`src/rtl/layer_output_serializer.sv`:
```
// layer_output_serializer
//   Collects one activation per neuron of a hidden layer (each neuron pulses its own
//   valid bit, in any order) into a capture bank. Once every slot is filled, the bank
//   is handed to a send bank and streamed out one word per cycle toward the next layer.
//   The next frame is collected while the current one is being sent.
//
// Ports
//   clk           clock, rising edge
//   rst           synchronous, active-high reset
//   neuron_valid  bit k = valid pulse of neuron k
//   neuron_data   neuron k activation in bits [k*IN_WIDTH +: IN_WIDTH]
//   out_data      serialized word (activation zero-extended to DATA_WIDTH)
//   out_valid     word valid
//   out_last      high with the word of neuron NUM_NEURONS-1
//   busy          a frame is being sent
//   err_overflow  sticky: a neuron delivered a second activation into a filled slot
//   frame_count   number of frames fully sent (wraps)
//
// FSM states
//   state | meaning
//   IDLE  | nothing to send, waiting for a full capture bank
//   SEND  | streaming send bank word idx
module layer_output_serializer #(
    parameter int NUM_NEURONS = 30,
    parameter int IN_WIDTH    = 16,
    parameter int DATA_WIDTH  = 16
) (
    input  logic                            clk,
    input  logic                            rst,
    input  logic [NUM_NEURONS-1:0]          neuron_valid,
    input  logic [NUM_NEURONS*IN_WIDTH-1:0] neuron_data,
    output logic [DATA_WIDTH-1:0]           out_data,
    output logic                            out_valid,
    output logic                            out_last,
    output logic                            busy,
    output logic                            err_overflow,
    output logic [15:0]                     frame_count
);

    localparam int IDX_W = $clog2(NUM_NEURONS);
    localparam logic [IDX_W-1:0] LAST_IDX = IDX_W'(NUM_NEURONS - 1);

    typedef enum logic {IDLE, SEND} state_t;

    state_t                 state, state_nxt;
    logic [IDX_W-1:0]       idx, idx_nxt;
    logic [IN_WIDTH-1:0]    cap_bank  [NUM_NEURONS];
    logic [IN_WIDTH-1:0]    send_bank [NUM_NEURONS];
    logic [NUM_NEURONS-1:0] flag;
    logic [NUM_NEURONS-1:0] cap_en;
    logic                   all_full;
    logic                   frame_done;
    logic                   xfer;
    logic                   overflow_hit;
    logic [IN_WIDTH-1:0]    word_nxt;

    assign all_full   = &flag;
    assign frame_done = (state == SEND) && (idx == LAST_IDX);
    assign xfer       = all_full && ((state == IDLE) || frame_done);

    // On a transfer edge the bank is emptied, so every pulsing neuron lands in the
    // fresh bank and none of them counts as an overflow.
    assign cap_en       = neuron_valid & (~flag | {NUM_NEURONS{xfer}});
    assign overflow_hit = (|(neuron_valid & flag)) && !xfer;

    always_ff @(posedge clk) begin
        if (rst) begin
            state <= IDLE;
            idx   <= '0;
        end else begin
            state <= state_nxt;
            idx   <= idx_nxt;
        end
    end

    always_comb begin
        state_nxt = state;
        idx_nxt   = idx;
        case (state)
            IDLE: begin
                if (xfer) begin
                    state_nxt = SEND;
                    idx_nxt   = '0;
                end
            end
            SEND: begin
                if (frame_done) begin
                    idx_nxt = '0;
                    if (!xfer) state_nxt = IDLE;
                end else begin
                    idx_nxt = idx + IDX_W'(1);
                end
            end
            default: begin
                state_nxt = IDLE;
                idx_nxt   = '0;
            end
        endcase
        // The send bank is only loaded at this same edge on a transfer, so word 0 of
        // the new frame has to come straight from the capture bank.
        word_nxt = xfer ? cap_bank[0] : send_bank[idx_nxt];
    end

    always_ff @(posedge clk) begin
        if (rst) begin
            flag         <= '0;
            err_overflow <= 1'b0;
            frame_count  <= '0;
            out_data     <= '0;
            out_valid    <= 1'b0;
            out_last     <= 1'b0;
            busy         <= 1'b0;
        end else begin
            flag <= xfer ? cap_en : (flag | cap_en);
            if (overflow_hit) err_overflow <= 1'b1;
            if (frame_done) frame_count <= frame_count + 16'd1;
            out_valid <= (state_nxt == SEND);
            busy      <= (state_nxt == SEND);
            out_last  <= (state_nxt == SEND) && (idx_nxt == LAST_IDX);
            if (state_nxt == SEND) out_data <= DATA_WIDTH'(word_nxt);
        end
    end

    always_ff @(posedge clk) begin
        for (int k = 0; k < NUM_NEURONS; k++) begin
            if (cap_en[k]) cap_bank[k] <= neuron_data[k*IN_WIDTH +: IN_WIDTH];
            if (xfer) send_bank[k] <= cap_bank[k];
        end
    end

endmodule

```
`config.mk`:
```
export PLATFORM = asap7
export DESIGN_NAME = layer_output_serializer
export DESIGN_NICKNAME = d
export VERILOG_FILES = /design/src/rtl/layer_output_serializer.sv
export SDC_FILE = /design/constraint.sdc
export NUM_CORES = 1
export LEC_CHECK = 0
export ABC_AREA = 1
export BUFFER_PORTS_ARGS = -buffer_cell BUFx4_ASAP7_75t_R
export CORE_ASPECT_RATIO = 0.8
export CORE_MARGIN = 2
export CORE_UTILIZATION = 40
export CORNER = TC
export CTS_BUF_LIST = BUFx16f_ASAP7_75t_R
export DETAILED_ROUTE_END_ITERATION = 6
export PLACE_DENSITY = 0.6
export RECOVER_POWER = 100
export SLEW_MARGIN = 10
export SYNTH_ARGS = -nofsm -noshare
export SYNTH_HDL_FRONTEND = slang
export SYNTH_SLANG_ARGS = --single-unit
```
`constraint.sdc`:
```
# times in ps, capacitances in fF
create_clock -name clk -period 540 [get_ports clk]
set_clock_uncertainty 20 [all_clocks]
set_input_delay 27 -clock clk [delete_from_list [all_inputs] [get_ports clk]]
set_output_delay 27 -clock clk [all_outputs]
set_load 10 [all_outputs]
```
* Word level (Yosys, flattened, before mapping)
Memories as Yosys holds them, arrays and structs flattened.
Cells that the tools add are included.
** Word-level totals
- Register bits after elaboration :: 70
- Bits in latches :: 0
- Memory bits (writable) :: 960
- Memory bits (read-only) :: 0
- Bits of input ports :: 512
- Output and inout port bits :: 36
- Word-level logic and storage cells :: 96
- Memories :: 2
** Memory list
- cap_bank :: depth 30, bits a word 16, read ports 30, clocked after Yosys merged registers in 0, wr ports 30, RTL line 47 : logic [IN_WIDTH-1:0] cap_bank [NUM_NEURONS];
- send_bank :: depth 30, bits a word 16, read ports 1, clocked after Yosys merged registers in 0, wr ports 30, RTL line 48 : logic [IN_WIDTH-1:0] send_bank [NUM_NEURONS];
** Operators by class
- Add/subtract/negate cells :: 2
- Multiply operators :: 0
- Divide/modulo/power cells :: 0
- $lt $le $gt $ge :: 0
- Eq/ne operators :: 2
- Shift operators :: 0
- Mux-type cells :: 69
- Bitwise operators :: 6
- Reductions and logical operators :: 8
** Operator list (count)
- 1-bit two-way mux :: 63
- 30-bit AND :: 2
- 30-bit OR :: 2
- 30-bit two-way mux :: 1
- 30-bit inverter :: 1
- 30-bit AND reduction :: 1
- 30-bit OR reduction :: 1
- 16-bit by 1-bit adder with 16-bit output (second input constant) :: 1
- 16-bit two-way mux :: 1
- 5-bit equality test (second input constant) :: 2
- 5-bit two-way mux :: 2
- 5-bit case mux with 2 select lines :: 1
- 5-bit by 1-bit adder with 5-bit output (second input constant) :: 1
- 1-bit logical AND :: 4
- 1-bit case mux with 2 select lines :: 1
- 1-bit zero test :: 1
- 1-bit logical OR :: 1
- 1-bit inverter :: 1

* Longest topological paths before layout
Gate-level depths: netlist of the first run.
- Depth after elaboration :: 8
- Gate-level depth with buffers :: 17
- Mapped depth without buffers :: 14

* Worst setup path after synthesis of the first run
OpenSTA, ideal clock, no wires.
- Path type :: register to register
- Start :: register, netlist name busy
- End :: register frame_count[9]
- Setup time :: 20.5 ps
- Data arrival time :: 370.6 ps
- Required time :: 499.5 ps
- Setup slack :: 128.9 ps
- Stages on the path, launching flop included :: 13
- Buffers on the path :: 1
- Clock period less this slack :: 411.1 ps
- Path through :: DFFHQNx1 > INVx2 > AND3x1 > BUFx3 > AND2x2 > NAND2x1 > NOR2x1 > AND3x1 > AND3x1 > NAND2x1 > NOR2x1 > OAI21x1 > AOI21x1
** RTL lines
- end signal: assignment :: RTL line 116 : if (frame_done) frame_count <= frame_count + 16'd1;
- end: declaration :: RTL line 37 : output logic [15:0] frame_count

==> results of run 1 <==
==> cells in the mapped netlist <==
| library cell | number |
|---|---|
| DFFHQNx1 | 1030 |
| NAND2x1 | 719 |
| AO21x1 | 601 |
| OAI21x1 | 586 |
| OA21x2 | 505 |
| NOR2x1 | 481 |
| BUFx2 | 294 |
| INVx1 | 248 |
| AOI21x1 | 150 |
| AND2x2 | 45 |
| BUFx3 | 40 |
| AND3x1 | 12 |
| AO22x1 | 10 |
| INVx2 | 9 |
| NOR3x1 | 7 |
| AO221x1 | 6 |
| AOI211x1 | 6 |
| XOR2x2 | 5 |
| BUFx4f | 3 |
| BUFx6f | 3 |
| OR3x1 | 3 |
| AND4x1 | 2 |
| BUFx12f | 2 |
| BUFx4 | 2 |
| BUFx5 | 2 |
| NAND3x1 | 2 |
| OR5x1 | 2 |
| AND3x4 | 1 |
| AND5x1 | 1 |
| NOR3x2 | 1 |
==> cell type report <==
class / count / area [sq um] / share of cell area
clock buffers: 62 / 19.89 / 0.02301
clock inverters: 41 / 4.053 / 0.004689
inverters: 257 / 11.46 / 0.01326
multi-input cells: 3145 / 306.7 / 0.3549
flip-flops and latches: 1030 / 300.3 / 0.3475
well taps: 331 / 9.652 / 0.01117
repair buffers: 2673 / 212.2 / 0.2455
==> through the flow <==
stage	area, sq um	power, mW	hold WS, ps	utilization
after detailed placement	696.8	3.134	32.68	0.4362
after floorplan	645.1	2.965	17.84	-
after global routing	864.4	5.193	-1.884	0.5411
final	864.4	5.089	4.294	0.5411
after CTS	801.4	4.951	-66.62	0.5017
after global placement	696.8	3.134	32.69	0.4362
==> what timing repair did <==
item                      in CTS  in global routing
hold buffers                1107                908
hold endpoints to repair     539                539
setup buffers                  0                  0
==> routing by layer <==
| metal | vias to the layer above | routed length (um) | share of wire | global-route usage |
|---|---|---|---|---|
| M1 | 20470 | - | - | - |
| M2 | 28990 | 8091 | 0.40 | 0.2717 |
| M3 | 2492 | 9507 | 0.47 | 0.2052 |
| M4 | 505 | 1518 | 0.076 | 0.02783 |
| M5 | 8 | 898 | 0.045 | 0.04015 |
| M6 | 0 | 7 | 0.00035 | 0 |
| M7 | - | 0 | 0 | 0 |
==> final timing paths <==
check,from,cells after the start,to
setup / recovery,idx[2]$_SDFF_PP0_,10,cap_bank[0][9]$_DFFE_PP_
hold / removal,rst,6,out_data[11]$_SDFFE_PP0P_
setup reg to reg,idx[2]$_SDFF_PP0_,10,cap_bank[0][9]$_DFFE_PP_
hold reg to reg,cap_bank[1][152]$_DFFE_PP_,1,send_bank[25][8]$_DFFE_PP_
==> logic make-up (layout without fill, tap and decap cells) <==
kind of cell,Yosys count,in the layout
simple gates,1276,1276
buf+inv,603,3033
flops,1030,1030
xor+xnor,5,5
compound gates,1864,1864
==> layout by cell type (no fill, tap or decap), types with 15 or more instances in the layout <==
cell	Yosys	final
BUFx6f	3	15
BUFx3	40	35
OA21x2	505	505
NOR2x1	481	481
BUFx16f	0	62
OAI21x1	586	586
AO21x1	601	600
INVx2	9	26
BUFx4	2	512
NAND2x1	719	719
INVx1	248	251
AND2x2	45	45
DFFHQNx1	1030	1030
BUFx2	294	2104
AOI21x1	150	150
==> registers in the layout, summed over array words and instances, names as in the netlist <==
name	cells
frame_count	16
cap_bank	480
flag	30
busy	1
err_overflow	1
out_data	16
send_bank	480
out_last	1
idx	5
==> worst max-delay path, cell delays in order (launching register included) <==
cell	delay (ps)
DFFHQNx1	57
INVx1	28
AND3x4	34
AO21x2	43
AND2x2	74
BUFx2	68
OAI21x1	23
BUFx2	63
NAND2x1	29
OA21x2	26
BUFx2	18
==> report_power, final <==
group          internal [mW]  leakage, nW  switching [mW]
Combinational          0.533          575           0.265
Sequential              2.45          228           0.163
Clock                  0.821         35.3           0.857
==> impl_metrics.yaml, run 1 <==
sta:
  rsz0062_at_grt: "false"
  tightest_slew_ps: 319.5
  fin_crit_sh: 0.9784
  period_needed_ps: 528.3
  setup_slack_ps: 11.65
  finalSetupViolations: 0
  final_max_slew_viol_count: 0
  tns_ps: 0
  hold_viol: 0
  slew_headroom: 0.001572
  max_freq_mhz: 1893
drt:
  num_vias: 52460
  routedWlPerCell_um: 2.656
  vias_per_cell: 6.959
  drtAntennaViolNets: 0
  drt-total-wl_um: 20020
  drc: 0
  drt_first_iter_violations: 893
  firstDrtPassIters: 5
finish:
  instances_no_fill: 7539
  nFillCells: 7855
  nets: 7674
  diodes: 0
  area_growth_pct: 33.98
  drive_gt1_frac: 0.4634
yosys:
  synth-seq-cells: 1030
  yosys.area.top_type_share: 0.4656
  synth_comb_area_leader: "compound AO/OA/AOI/OAI gates"
  synth-compound-area-share: 0.2995
  synth_nets: 5290
  synth-adder-area-share: 0
  synth-simple-area-share: 0.1747
  synth_area_leaders: "DFFHQNx1, OAI21x1, NAND2x1"
  ys_seq_area_frac: 0.4656
  synth_cell_types: 30
  postSynthCellCount: 4778
  yosysTopAreaCell: "DFFHQNx1"
  postSynthAreaPerCell_sq_um: 0.1350
  yosys_warnings: 4
  synthXorXnorAreaFrac: 0.001243
  syn_area_sq_um: 645.1
worst_setup_path:
  crit_required_ps: 593
  r2r_slack_ps: 12
  crit_fanout: 32
  startpoint_type: "register"
  critical_path.endpoint_type: "register"
  worstPathArrival_ps: 581
  path_class: "register to register"
global_route:
  grt_pass1_vias: 43050
  track_usage: 0.1108
  grt-ovfl-total: 0
  grt_max_degree: 192
  grt_pass1_wl_um: 26740
run_status:
  outcome: "finished, final reports clean"
floorplanning:
  io_pins: 548
  die_w_um: 48.90
  design.die.area_sq_um: 1952
  row_count: 132
  die_h_um: 39.92
  start_util: 0.4039
  core_sq_um: 1597
clock_network:
  cts_tree: "built"
  cts_resized: 0
  htreeDepth: 2
  clk_path_buf_depth: 3
  clock-sinks: 1030
  numCtsBuffers: 55
  path_clk_slew_ps: 20
  cts-root-buf: "BUFx16f"
  insertion_delay_ps: 93
placed_design:
  port-buffer-count: 547
  gp_congestion: 0.5974
  hpwlAfterDp_um: 13500
  dp_slack_ps: 39.87
  placedCellCount: 5418
power_and_ir_drop:
  power_leakage_nw: 838.3
  powerDensity_nw_per_um2: 5888
  max-vdd-ir-drop_v: 0.002964
run:
  maxCapViolCount: 0
min_path:
  hp-class: "input port to register"
Note: power is estimated with default switching activity, not from simulation.
==> run 2, diff against run 1 <==
--- a/config.mk
+++ b/config.mk
@@ -5,7 +5,6 @@
 export SDC_FILE = /design/constraint.sdc
 export NUM_CORES = 1
 export LEC_CHECK = 0
-export ABC_AREA = 1
 export BUFFER_PORTS_ARGS = -buffer_cell BUFx4_ASAP7_75t_R
 export CORE_ASPECT_RATIO = 0.8
 export CORE_MARGIN = 2
==> constraint.sdc (replaced) <==
# times in ps, capacitances in fF
create_clock -name clk -period 540 [get_ports clk]
set_clock_uncertainty 20 [all_clocks]
set_input_delay 108 -clock clk [delete_from_list [all_inputs] [get_ports clk]]
set_output_delay 108 -clock clk [all_outputs]
set_load 10 [all_outputs]
==> impl_metrics.yaml, run 2 <==
finish:
  diodes: 0
  final_area_sq_um: 681.8
  area_growth_pct: 11.64
  top_regs: "cap_bank x480, send_bank x480, flag x30"
  nets: 5210
  drive_gt1_frac: 0.2456
  seq_area_sq_um: 300.3
  nFillCells: 7519
  layout_commonest_cell: "DFFHQNx1"
  instances_no_fill: 5061
  layout_common_cells: "DFFHQNx1, AO21x1, BUFx4"
  multi_input_area_sq_um: 278.9
yosys:
  yosysTopAreaCell: "DFFHQNx1"
  synth_area_leaders: "DFFHQNx1, AOI21x1, AO21x1"
  synth_ff_type: "DFFHQNx1"
  synth_common_cells: "DFFHQNx1, AO21x1, AND3x1"
  syn_area_sq_um: 610.7
  yosys.area.top_type_share: 0.4918
  synth-seq-cells: 1030
  postSynthCellCount: 4365
  yosys_warnings: 4
  async_flop_share: 0
  yosysMostFrequentCell: "DFFHQNx1"
  ys_seq_area_frac: 0.4918
  synth_nets: 4877
  postSynthAreaPerCell_sq_um: 0.1399
  synth_cell_types: 30
worst_setup_path:
  reg2reg_depth: 8
  crit_start: "flag[16]$_SDFF_PP0_"
  r2r_slack_ps: -5
  path_class: "register to register"
  r2r-end: "send_bank[19][4]$_DFFE_PP_"
  crit_fanout: 100
  rr_startpoint: "flag[16]$_SDFF_PP0_"
  startpoint_type: "register"
  crit_required_ps: 591
  crit_end: "send_bank[19][4]$_DFFE_PP_"
  worstPathArrival_ps: 597
  critical_path.endpoint_type: "register"
drt:
  vias_per_cell: 8.261
  drt_first_iter_violations: 1528
  drc: 0
  firstDrtPassIters: 5
  num_vias: 41810
  drt-total-wl_um: 18530
  drtAntennaViolNets: 0
  routedWlPerCell_um: 3.661
floorplanning:
  die_h_um: 38.95
  row_count: 128
  io_pins: 548
  core_sq_um: 1508
  design.die.area_sq_um: 1857
  die_w_um: 47.69
  start_util: 0.4050
sta:
  slew_headroom: -0.03835
  finalSetupViolations: 46
  hold_viol: 0
  tightest_slew_ps: 332.3
  final_max_slew_viol_count: 33
  max_freq_mhz: 1834
  setup_slack_ps: -5.319
  rsz0062_at_grt: "false"
  fin_crit_sh: 1.010
  period_needed_ps: 545.3
run:
  maxCapViolCount: 0
clock_network:
  cts-root-buf: "BUFx16f"
  clock-sinks: 1030
  cts_tree: "built"
  cts_resized: 0
  insertion_delay_ps: 96
  htreeDepth: 2
  numCtsBuffers: 54
  path_clk_slew_ps: 20
  clk_path_buf_depth: 3
placed_design:
  port-buffer-count: 547
  placed_area_sq_um: 660.9
  hpwlAfterDp_um: 14230
  placedCellCount: 4953
  gp_congestion: 0.6150
global_route:
  grt_max_degree: 213
  grt-ovfl-total: 0
  grt_pass1_wl_um: 25560
  track_usage: 0.1145
  grt_pass1_vias: 36670
run_status:
  violations: "slew limit, setup timing"
  outcome: "finished, violations left"
min_path:
  worstHoldStart: "neuron_data[293]"
  hp-class: "input port to register"
power_and_ir_drop:
  max-vdd-ir-drop_v: 0.006589
  total_power_mw: 4.592
  power_leakage_nw: 672.4
  powerDensity_nw_per_um2: 6736
run 2: changes by cell type after synthesis, moves of 173 or more:
cell	previous run	this run
AOI21x1	150	468
OAI21x1	586	37
AND2x2	45	218
OA21x2	505	81
AND3x1	12	507
NAND2x1	719	76
run 2: per-stage QoR:
stage / setup WS (ps) / utilization / hold WS (ps) / TNS, ps
6_report: -5.319 / 0.4521 / 18.58 / -106.0
3_3_place_gp: 43.60 / 0.4383 / 32.25 / 0
5_1_grt: 5.186 / 0.4521 / 11.88 / 0
4_1_cts: 32.48 / 0.4530 / 5.747 / 0
3_5_place_dp: 40.56 / 0.4383 / 32.32 / 0
2_1_floorplan: 93.87 / - / 30.20 / 0
run 2: cell type report:
class,instances,share of cell area
inverter,100,0.006437
clock buffer,60,0.02823
multi-input combinational,2866,0.4091
tap,321,0.01373
sequential,1030,0.4405
timing repair buffer,646,0.09764
clock inverter,38,0.004298
run 2: layer usage:
layer,GRT usage,wire (um)
M7,0,0
M6,0,0
M5,0.05104,1355
M4,0.04235,1836
M3,0.2089,8129
M2,0.2631,7204
run 2: critical path: stages, from the launching register on:
cell,delay [ps]
DFFHQNx1,66
OR4x1,44
OR4x1,69
NOR2x1,27
BUFx6f,46
NAND2x2,35
BUFx2,31
BUFx5,59
AOI21x1,38
run 2: repair_timing:
action	in CTS	in global routing
endpoints found under the hold margin	0	0
setup buffers	0	4
hold buffers	0	0
endpoints found under the setup margin	0	54
run 2: where the power goes:
part	switching (mW)	internal [mW]	total, mW
Sequential	0.127	2.45	2.58
Combinational	0.164	0.245	0.409
Clock	0.815	0.786	1.60
Total	1.11	3.49	4.59
run 2: how the worst min path moves through the flow:
stage	to	slack [ps]	cells past startpoint
5_1_grt	cap_bank[1][46]$_DFFE_PP_	12	2
3_3_place_gp	send_bank[28][6]$_DFFE_PP_	32	1
4_1_cts	cap_bank[1][17]$_DFFE_PP_	6	2
6_report	cap_bank[1][37]$_DFFE_PP_	19	2
3_5_place_dp	out_data[15]$_SDFFE_PP0P_	32	1
2_1_floorplan	out_data[11]$_SDFFE_PP0P_	30	1
run 2: logic make-up after synthesis:
logic type             count (synthesis)  synth area share
AND/OR/NAND/NOR                     1419            0.2046
flip-flops                          1030            0.4918
buffers and inverters                469           0.05150
AO/OA/AOI/OAI                       1438            0.2497
XOR/XNOR                               9          0.002411
==> run 3, diff against run 2 <==
--- a/config.mk
+++ b/config.mk
@@ -14,6 +14,8 @@
 export DETAILED_ROUTE_END_ITERATION = 6
 export PLACE_DENSITY = 0.6
 export RECOVER_POWER = 100
+export REMOVE_ABC_BUFFERS = 1
+export SETUP_SLACK_MARGIN = 2.0
 export SLEW_MARGIN = 10
 export SYNTH_ARGS = -nofsm -noshare
 export SYNTH_HDL_FRONTEND = slang
==> constraint.sdc (replaced) <==
# times in ps, capacitances in fF
create_clock -name clk -period 580 [get_ports clk]
set_clock_uncertainty 20 [all_clocks]
set_input_delay 116 -clock clk [delete_from_list [all_inputs] [get_ports clk]]
set_output_delay 116 -clock clk [all_outputs]
set_load 10 [all_outputs]
==> impl_metrics.yaml, run 3 (synthesis gave the netlist of run 2 again) <==
power_and_ir_drop:
  powerDensity_nw_per_um2: 6254
  power_leakage_nw: 666.0
  total_power_mw: 4.244
  max-vdd-ir-drop_v: 0.005775
worst_setup_path:
  startpoint_type: "register"
  crit_required_ps: 641
  r2r-end: "out_data[13]$_SDFFE_PP0P_"
  r2r_slack_ps: -21
  rr_startpoint: "flag[5]$_SDFF_PP0_"
  worstPathArrival_ps: 662
  critical_path.endpoint_type: "register"
  reg2reg_depth: 11
  path_class: "register to register"
  crit_fanout: 78
placed_design:
  placedCellCount: 4930
  hpwlAfterDp_um: 12410
  gp_congestion: 0.5646
  port-buffer-count: 547
  dp_slack_ps: 57.94
sta:
  hold_viol: 0
  setup_slack_ps: -21.03
  rsz0062_at_grt: "false"
  finalSetupViolations: 9
  max_freq_mhz: 1664
  final_max_slew_viol_count: 203
  hold_slack_ps: 27.04
  period_needed_ps: 601.0
  tightest_slew_ps: 434.3
  fin_crit_sh: 1.036
  slew_headroom: -0.3573
finish:
  layout_commonest_cell: "DFFHQNx1"
  seq_area_sq_um: 300.3
  diodes: 0
  layout_common_cells: "DFFHQNx1, AO21x1, BUFx4"
  multi_input_area_sq_um: 279.0
  nets: 5182
  nFillCells: 7654
  instances_no_fill: 5034
  top_regs: "cap_bank x480, send_bank x480, flag x30"
  area_growth_pct: 11.13
  drive_gt1_frac: 0.2423
min_path:
  min_to: "cap_bank[1][8]$_DFFE_PP_"
  worstHoldStart: "neuron_data[264]"
  hp-class: "input port to register"
  hold_depth: 2
drt:
  routedWlPerCell_um: 3.499
  drtAntennaViolNets: 0
  drt_first_iter_violations: 905
  drc: 0
  drt-total-wl_um: 17620
  vias_per_cell: 8.254
  num_vias: 41550
  firstDrtPassIters: 4
clock_network:
  htreeDepth: 2
  cts_tree: "built"
  path_clk_slew_ps: 23
  numCtsBuffers: 53
  cts-root-buf: "BUFx16f"
  clk_path_buf_depth: 3
  insertion_delay_ps: 95
  clock-sinks: 1030
  cts_hold_buf: 0
global_route:
  grt_pass1_wl_um: 24520
  grt-ovfl-total: 0
  track_usage: 0.1088
  grt_max_degree: 127
  grt_pass1_vias: 36530
run:
  maxCapViolCount: 1
floorplanning:
  io_pins: 548
  start_util: 0.4050
  die_w_um: 47.69
  row_count: 128
  design.die.area_sq_um: 1857
  core_sq_um: 1508
  die_h_um: 38.95
run_status:
  outcome: "finished, violations left"
  violations: "capacitance limit, slew limit, setup timing"
==> run 3: cell count changes in the layout (fill, tap and decap cells not counted), sizes merged <==
| cell | change |
|---|---|
| BUF | -31 |
| INV | +3 |
| CKINVDC | +1 |
==> run 3: metal layers <==
layer	wire length, um	share of wire	global-route usage	up-vias
M1	-	-	-	15710
M2	6815	0.39	0.2435	23150
M3	8068	0.46	0.2100	2122
M4	1366	0.078	0.02974	559
M5	1365	0.077	0.05127	4
M6	0	0	0	0
M7	0	0	0	-
==> run 3: where the power goes <==
group | switching [mW] | internal (mW) | leakage (nW)
combinational | 0.159 | 0.228 | 406
sequential | 0.106 | 2.28 | 228
clock | 0.773 | 0.694 | 32.1
==> run 3: layout make-up <==
| cell class | instances | area share |
|---|---|---|
| Sequential cell | 1030 | 0.4426 |
| Multi-Input combinational cell | 2866 | 0.4111 |
| Timing Repair Buffer | 619 | 0.09405 |
| Clock buffer | 56 | 0.02647 |
| Tap cell | 321 | 0.01379 |
| Inverter | 100 | 0.006466 |
| Clock inverter | 42 | 0.005521 |
==> run 3: what timing repair did <==
item | 4_1_cts | 5_1_grt
gates resized for setup | 0 | 6
endpoints found under the setup margin | 0 | 13
setup buffers | 0 | 1
endpoints found under the hold margin | 0 | 0
==> run 3: how the worst max path moves through the flow <==
stage	start	end	slack (ps)
2_1_floorplan	flag[16]$_SDFF_PP0_	err_overflow$_SDFFE_PP0P_	-5972
3_3_place_gp	flag[16]$_SDFF_PP0_	out_data[3]$_SDFFE_PP0P_	52
3_5_place_dp	idx[4]$_SDFF_PP0_	out_data[12]$_SDFFE_PP0P_	58
4_1_cts	idx[4]$_SDFF_PP0_	out_data[7]$_SDFFE_PP0P_	43
5_1_grt	flag[13]$_SDFF_PP0_	cap_bank[1][47]$_DFFE_PP_	2
6_report	flag[5]$_SDFF_PP0_	out_data[13]$_SDFFE_PP0P_	-21
==> run 3: worst max-delay path: stages, from the launching register on <==
cell      delay (ps)
DFFHQNx1          59
OR4x1             46
OR5x1             68
NOR2x1            24
BUFx10            34
BUFx5             45
BUFx12f           48
BUFx24            33
AND3x1            43
OR3x1             23
AO221x1           23
OAI21x1           12
==> run 3: through the flow <==
step	utilization	cell area [sq um]	setup TNS, ps
floorplan	-	583.6	-3410180
global placement	0.4371	659.1	0
detailed placement	0.4371	659.1	0
CTS	0.4515	680.8	0
global route	0.4501	678.7	0
finish	0.4501	678.7	-69.31
